[src/rtl/voter_plus.sv]
// Weighted vote tally: 32 normal, 8 VIP and 1 VVIP voters, votes latched per clock.
// Build option VOTE_TOGGLE_EN: each rising request edge toggles that voter's vote.
module voter_plus #(
    parameter int NP_W        = 32,
    parameter int VIP_W       = 8,
    parameter int NP_WEIGHT   = 1,
    parameter int VIP_WEIGHT  = 4,
    parameter int VVIP_WEIGHT = 16,
    parameter int RES_W       = 8
) (
    input  logic             clk,
    input  logic             reset,
    input  logic [NP_W-1:0]  np,
    input  logic [VIP_W-1:0] vip,
    input  logic             vvip,
    output logic [RES_W-1:0] result
);

    logic [NP_W-1:0]  np_q;
    logic [VIP_W-1:0] vip_q;
    logic             vvip_q;
    logic [RES_W-1:0] acc;

`ifdef VOTE_TOGGLE_EN
    logic [NP_W-1:0]  prev_np;
    logic [VIP_W-1:0] prev_vip;
    logic             prev_vvip;

    // A flag flips only on a 0->1 edge of its request, so a held request toggles once.
    always_ff @(posedge clk or negedge reset) begin
        if (!reset) begin
            np_q      <= '0;
            vip_q     <= '0;
            vvip_q    <= 1'b0;
            prev_np   <= '0;
            prev_vip  <= '0;
            prev_vvip <= 1'b0;
        end else begin
            np_q      <= np_q ^ (np & ~prev_np);
            vip_q     <= vip_q ^ (vip & ~prev_vip);
            vvip_q    <= vvip_q ^ (vvip & ~prev_vvip);
            prev_np   <= np;
            prev_vip  <= vip;
            prev_vvip <= vvip;
        end
    end
`else
    always_ff @(posedge clk or negedge reset) begin
        if (!reset) begin
            np_q   <= '0;
            vip_q  <= '0;
            vvip_q <= 1'b0;
        end else begin
            np_q   <= np_q | np;
            vip_q  <= vip_q | vip;
            vvip_q <= vvip_q | vvip;
        end
    end
`endif

    // Tally depends on the latched flags only, never on the raw request lines.
    always_comb begin
        acc = '0;
        for (int unsigned i = 0; i < NP_W; i++) begin
            if (np_q[i]) acc = acc + RES_W'(NP_WEIGHT);
        end
        for (int unsigned j = 0; j < VIP_W; j++) begin
            if (vip_q[j]) acc = acc + RES_W'(VIP_WEIGHT);
        end
        if (vvip_q) acc = acc + RES_W'(VVIP_WEIGHT);
        result = acc;
    end

endmodule

[config.mk]
export PLATFORM = ihp-sg13g2
export DESIGN_NAME = voter_plus
export DESIGN_NICKNAME = d
export VERILOG_FILES = /design/src/rtl/voter_plus.sv
export SDC_FILE = /design/constraint.sdc
export NUM_CORES = 1
export LEC_CHECK = 0
export BUFFER_PORTS_ARGS = -buffer_cell sg13g2_buf_2
export CAP_MARGIN = 15
export CORE_ASPECT_RATIO = 1.5
export CORE_UTILIZATION = 25
export CTS_BUF_LIST = sg13g2_buf_4
export DETAILED_ROUTE_END_ITERATION = 12
export GPL_TIMING_DRIVEN = 0
export PLACE_DENSITY = 0.44
export SYNTH_ARGS = -nofsm -noshare
export SYNTH_HDL_FRONTEND = slang
export SYNTH_SLANG_ARGS = --single-unit
[constraint.sdc]
create_clock -name clk -period 7.8 [get_ports clk]
set_clock_uncertainty 0.2 [all_clocks]
set_input_delay 0.39 -clock clk [delete_from_list [all_inputs] [get_ports clk]]
set_output_delay 0.39 -clock clk [all_outputs]
set_load 0.01 [all_outputs]
==> results.sh, run 1 <==
export IMPL_worstPathBufferInverterCount=5
export IMPL_hold_depth=2
export IMPL_drv_fanout=0
export IMPL_core_sq_um=31200
export IMPL_route_vias_total=4355
export IMPL_clk_pin_slew_ns=0.05
export IMPL_r2r_slack_ns=6.80
export IMPL_synth_simple_gate_area_share_pct=29.9
export IMPL_seq_area_frac_synth_pct=25.3
export IMPL_cts_htree_levels=3
export IMPL_fill_cells=2217
export IMPL_n_tap_cell=0
export IMPL_routed_wl_um=16700
export IMPL_min_path_type="in2reg"
export IMPL_cp_max_fo=8
export IMPL_wire_per_inst_um=23.3
export IMPL_cp_start_kind="flip-flop"
export IMPL_cpMostUsedCell="xnor2_1"
export IMPL_use_metal2_pct=14.4
export IMPL_peakVddDrop_v=0.00147
export IMPL_antenna_found_initial=0
export IMPL_grt_busiest_layer="Metal2"
export IMPL_dr_first_iter_drc_count=217
export IMPL_stdcell_count=717
export IMPL_drc=0
export IMPL_synthCells=622
export IMPL_worstMarginPinSlew_ns=0.380
export IMPL_cp_startpoint="np_q[0]"
export IMPL_cts_hold_buf=0
export IMPL_crit_slowest_cell="xnor2_1"
export IMPL_end_kind="primary output"
export IMPL_crit_arrival_ns=6.30
export IMPL_avgSynthCellArea_sq_um=12.7
export IMPL_power_density_nw_per_um2=41.9
export IMPL_synth_compound_area_share_pct=16.1
export IMPL_grt_pass1_wl_um=26800
export IMPL_ys_flop_type="dfrbpq_1"
export IMPL_chipWidth_um=180
export IMPL_postCtsSetupBuffers=0
export IMPL_critPathMaxStageDelay_ns=0.40
export IMPL_track_usage_pct=5.00
export IMPL_period_share_pct=88.3
export IMPL_gp_congestion=0.477
export IMPL_detail_route_antenna_nets=0
export IMPL_slew_violations=0
export IMPL_synth_mux_area_share_pct=5.49
export IMPL_finalSetupViolations=0
export IMPL_min_period_ns=6.89
export IMPL_synth_xor_area_share_pct=16.3
export IMPL_max_freq_ghz=0.145
export IMPL_grt_max_degree=9
export IMPL_cap_violations=0
export IMPL_cts_buffer_depth=2
export IMPL_grt_metal3_usage_pct=6.43
export IMPL_n_antenna_cell=0
export IMPL_clock_latency_ns=0.23
export IMPL_ios=51
export IMPL_io_buffers=49
export IMPL_area_delta_synth_final_pct=10.5
export IMPL_cts_resized=0
export IMPL_cts_tree="built"
export IMPL_ys_types=33
export IMPL_row_count=57
export IMPL_syn_area_sq_um=7930
export IMPL_die_h_um=253
export IMPL_holdPathEnd="np_q[16]"
export IMPL_path_class="reg2out"
export IMPL_synth_warnings=1
export IMPL_r2r_start="np_q[4]"
export IMPL_dr_pass1_iters=4
export IMPL_via_per_inst=6.07
export IMPL_placed_cells=701
export IMPL_synth_nets=665
export IMPL_final_setup_tns_ns=0
export IMPL_min_from="np[16]"
export IMPL_cts_root_buf="buf_4"
export IMPL_critical_path_top_delay_family="XOR/XNOR gates"
export IMPL_reg2regPathDepth=4
export IMPL_use_metal4_pct=0.176
export IMPL_required_ns=7.21
export IMPL_worstReg2RegEnd="np_q[4]"
export IMPL_overflow=0
export IMPL_synth_comb_area_leader="simple AND/OR/NAND/NOR gates"
export IMPL_start_util_pct=25.4
export IMPL_grt_pass1_vias=4194
export IMPL_max_slew_margin_pct=84.8
export IMPL_fin_nets=755
export IMPL_cts_buffers=9
export IMPL_rsz0062_at_grt="false"
export IMPL_drive_gt1_share_pct=9.90
export IMPL_leakagePower_nw=1430
export IMPL_ys_seq_elements=41
export IMPL_clock_sinks=41
export IMPL_hold_viol_final=0
export IMPL_dp_final_hpwl_um=13600
export IMPL_fin_util_pct=28.0
export IMPL_die_area_sq_um=45700
export IMPL_status="completed"
-- worst max-delay path by stage --
stage,to,slack [ns],cells after the start
after floorplan,result[5],2.65,25
after global placement,result[5],1.60,25
after global routing,result[5],0.16,28
after CTS,result[5],0.78,28
after detailed placement,result[5],1.07,28
final,result[5],0.91,28
-- power by group --
part / total, mW / internal, mW / switching [mW]
clock network: 0.104 / 0.0452 / 0.0570
registers: 0.253 / 0.253 / 0.000000000000000157
logic: 0.0109 / 0.00582 / 0.00495
-- flip-flops by register name, indices dropped and copies added, names as in the netlist --
register and count:
np_q 32, vip_q 8, vvip_q 1
-- cells in the final DEF, fill, tap and decap left out, drive strengths merged, types with 24 or more instances in the layout --
master,instances
dfrbpq,41
or2,55
inv,33
xnor2,72
mux2,24
o21ai,52
buf,136
nor2,48
a21oi,32
nand2,51
-- stage by stage --
stage / total power [mW] / instance area, sq um / setup slack, ns / hold WS [ns]
final: 0.367 / 8760 / 0.911 / 0.108
after global routing: 0.383 / 8760 / 0.156 / 0.0688
after CTS: 0.374 / 8760 / 0.781 / 0.0873
after detailed placement: 0.267 / 8590 / 1.07 / 0.133
after global placement: 0.266 / 8370 / 1.60 / 0.132
after floorplan: 0.256 / 7930 / 2.65 / 0.113
-- cell usage after synthesis (8+ instances only) --
cell	number	area (sq um)
xnor2_1	72	1050
or2_1	55	499
o21ai_1	52	472
nand2_1	49	356
nor2_1	47	341
dfrbpq_1	41	2010
buf_1	40	290
a21oi_1	30	272
inv_1	26	142
mux2_1	24	435
nand3_1	22	200
nor3_1	22	200
and2_1	21	191
xor2_1	17	247
a221oi_1	15	218
nand2b_1	15	136
a21o_1	12	152
a22oi_1	12	130
nor2b_1	8	72.6
-- logic make-up after synthesis --
kind of cell,Yosys count
and+or+nand+nor,270
AOI/OAI and AO/OA,123
xor gates and xnor gates,89
buffers and inverters,74
DFF,41
muxes,24
other,1
-- final cells by class --
| class | instances | area [sq um] | area share, % |
|---|---|---|---|
| Buffer | 48 | 397 | 4.54 |
| Clock buffer | 9 | 131 | 1.49 |
| Clock inverter | 7 | 38.1 | 0.435 |
| Inverter | 26 | 142 | 1.62 |
| Multi-Input combinational cell | 506 | 5370 | 61.3 |
| Sequential cell | 41 | 2010 | 22.9 |
| Tie cell | 1 | 7.26 | 0.0829 |
| Timing Repair Buffer | 79 | 662 | 7.56 |
-- layer usage --
metal	share of wire [%]	wire length, um
Metal3	38	6280
Metal2	58	9760
Metal4	3.9	653
Metal5	0	0
Note: power is estimated with default switching activity, not from simulation.
==> run 2: changes to the inputs <==
==> constraint.sdc (replaced) <==
create_clock -name clk -period 7.35 [get_ports clk]
set_clock_uncertainty 0.2 [all_clocks]
set_input_delay 0.3675 -clock clk [delete_from_list [all_inputs] [get_ports clk]]
set_output_delay 0.3675 -clock clk [all_outputs]
set_load 0.01 [all_outputs]
==> results.sh, run 2 (synthesized netlist as in run 1, its figures left out) <==
export IMPL_status="completed"
export IMPL_cts_root_buf="buf_4"
export IMPL_drv_fanout=0
export IMPL_cpMostUsedCell="xnor2_1"
export IMPL_cap_violations=0
export IMPL_route_vias_total=4350
export IMPL_min_period_ns=6.64
export IMPL_grt_metal3_usage_pct=6.43
export IMPL_start_util_pct=25.4
export IMPL_core_sq_um=31200
export IMPL_die_h_um=253
export IMPL_use_metal2_pct=14.4
export IMPL_leakagePower_nw=1430
export IMPL_ios=51
export IMPL_top_regs="np_q: 32 flops, vip_q: 8 flops, vvip_q: 1 flops"
export IMPL_total_power_mw=0.389
export IMPL_n_antenna_cell=0
export IMPL_cts_tree="built"
export IMPL_worstMarginPinSlew_ns=0.380
export IMPL_regMostFlops="np_q"
export IMPL_power_density_nw_per_um2=44.3
export IMPL_crit_arrival_ns=6.07
export IMPL_min_path_type="in2reg"
export IMPL_area_delta_synth_final_pct=10.8
export IMPL_grt_pass1_wl_um=26800
export IMPL_setup_slack_ns=0.714
export IMPL_grt_pass1_vias=4194
export IMPL_chipWidth_um=180
export IMPL_antenna_found_initial=0
export IMPL_clock_sinks=41
export IMPL_n_tap_cell=0
export IMPL_final_cell_area_sq_um=8780
export IMPL_drive_gt1_share_pct=10.0
export IMPL_max_freq_ghz=0.151
export IMPL_grt_busiest_layer="Metal2"
export IMPL_slew_violations=0
export IMPL_placed_cells=701
export IMPL_dp_final_hpwl_um=13600
export IMPL_path_class="reg2out"
export IMPL_stdcell_count=720
export IMPL_final_setup_tns_ns=0
export IMPL_cts_hold_buf=0
export IMPL_end_kind="primary output"
export IMPL_overflow=0
export IMPL_via_per_inst=6.04
export IMPL_fin_util_pct=28.1
export IMPL_hold_viol_final=0
export IMPL_required_ns=6.78
export IMPL_row_count=57
export IMPL_track_usage_pct=5.00
export IMPL_critPathMaxStageDelay_ns=0.39
export IMPL_peakVddDrop_v=0.00156
export IMPL_cts_htree_levels=3
export IMPL_use_metal4_pct=0.176
export IMPL_dpl_cell_area_sq_um=8590
export IMPL_wire_per_inst_um=23.1
export IMPL_dr_pass1_iters=5
export IMPL_cts_buffer_depth=2
export IMPL_max_slew_margin_pct=84.8
export IMPL_cp_max_fo=8
export IMPL_clk_pin_slew_ns=0.05
export IMPL_io_buffers=49
export IMPL_cp_start_kind="flip-flop"
export IMPL_crit_slowest_cell="xnor2_1"
export IMPL_fin_nets=758
export IMPL_gp_congestion=0.477
export IMPL_die_area_sq_um=45700
export IMPL_place_ws_ns=0.646
export IMPL_dr_first_iter_drc_count=247
export IMPL_holdWs_ns=0.0864
export IMPL_largest_reg_flops=32
export IMPL_clock_latency_ns=0.23
export IMPL_finalSetupViolations=0
export IMPL_routed_wl_um=16600
export IMPL_drc=0
export IMPL_layout_common_cells="buf_1 (72), xnor2_1 (72), or2_1 (55), buf_2 (55), o21ai_1 (52)"
export IMPL_grt_max_degree=9
export IMPL_detail_route_antenna_nets=0
export IMPL_rsz0062_at_grt="false"
export IMPL_period_share_pct=90.3
export IMPL_cts_buffers=9
[run 2: final timing paths]
kind,from,to,slack (ns),cells after the start
worst min-delay path,np[16],np_q[16],0.09,2
worst max-delay path,np_q[0],result[5],0.71,29
min in group asynchronous,reset,vip_q[3],0.38,2
worst max register to register,np_q[4],np_q[4],6.35,4
worst min register to register,vip_q[0],vip_q[0],0.14,1
max in group asynchronous,reset,np_q[6],6.00,4
[run 2: repair_timing]
action | in CTS | in global routing
setup endpoints to repair | 0 | 3
gates resized for setup | 0 | 0
setup buffers | 0 | 3
[run 2: worst max-delay path: cells and delay by family, from the launching register on]
kind | cells | cell delay, ns
muxes | 2 | 0.34
DFF | 1 | 0.19
xor gates and xnor gates | 15 | 3.50
and+or+nand+nor | 2 | 0.25
buffers and inverters | 6 | 0.79
AOI/OAI and AO/OA | 4 | 0.76
[run 2: per-layer routing]
layer,share of wire [%],vias up,routed length [um]
Metal5,0,-,0
Metal4,4.9,0,809
Metal3,38,125,6270
Metal2,57,1904,9530
Metal1,-,2321,-
[run 2: cell type report]
cell class / instances / area (sq um)
fill: 2213 / 22500
multi-input combinational: 506 / 5370
sequential: 41 / 2010
timing repair buffer: 82 / 686
buffer: 48 / 397
inverter: 26 / 142
clock buffer: 9 / 131
clock inverter: 7 / 38.1
tie: 1 / 7.26
[run 2: report_power, final]
| group | total, mW | switching (mW) | internal [mW] |
|---|---|---|---|
| sequential | 0.268 | 0.000000000000000167 | 0.268 |
| combinational | 0.0115 | 0.00526 | 0.00617 |
| clock | 0.110 | 0.0605 | 0.0480 |
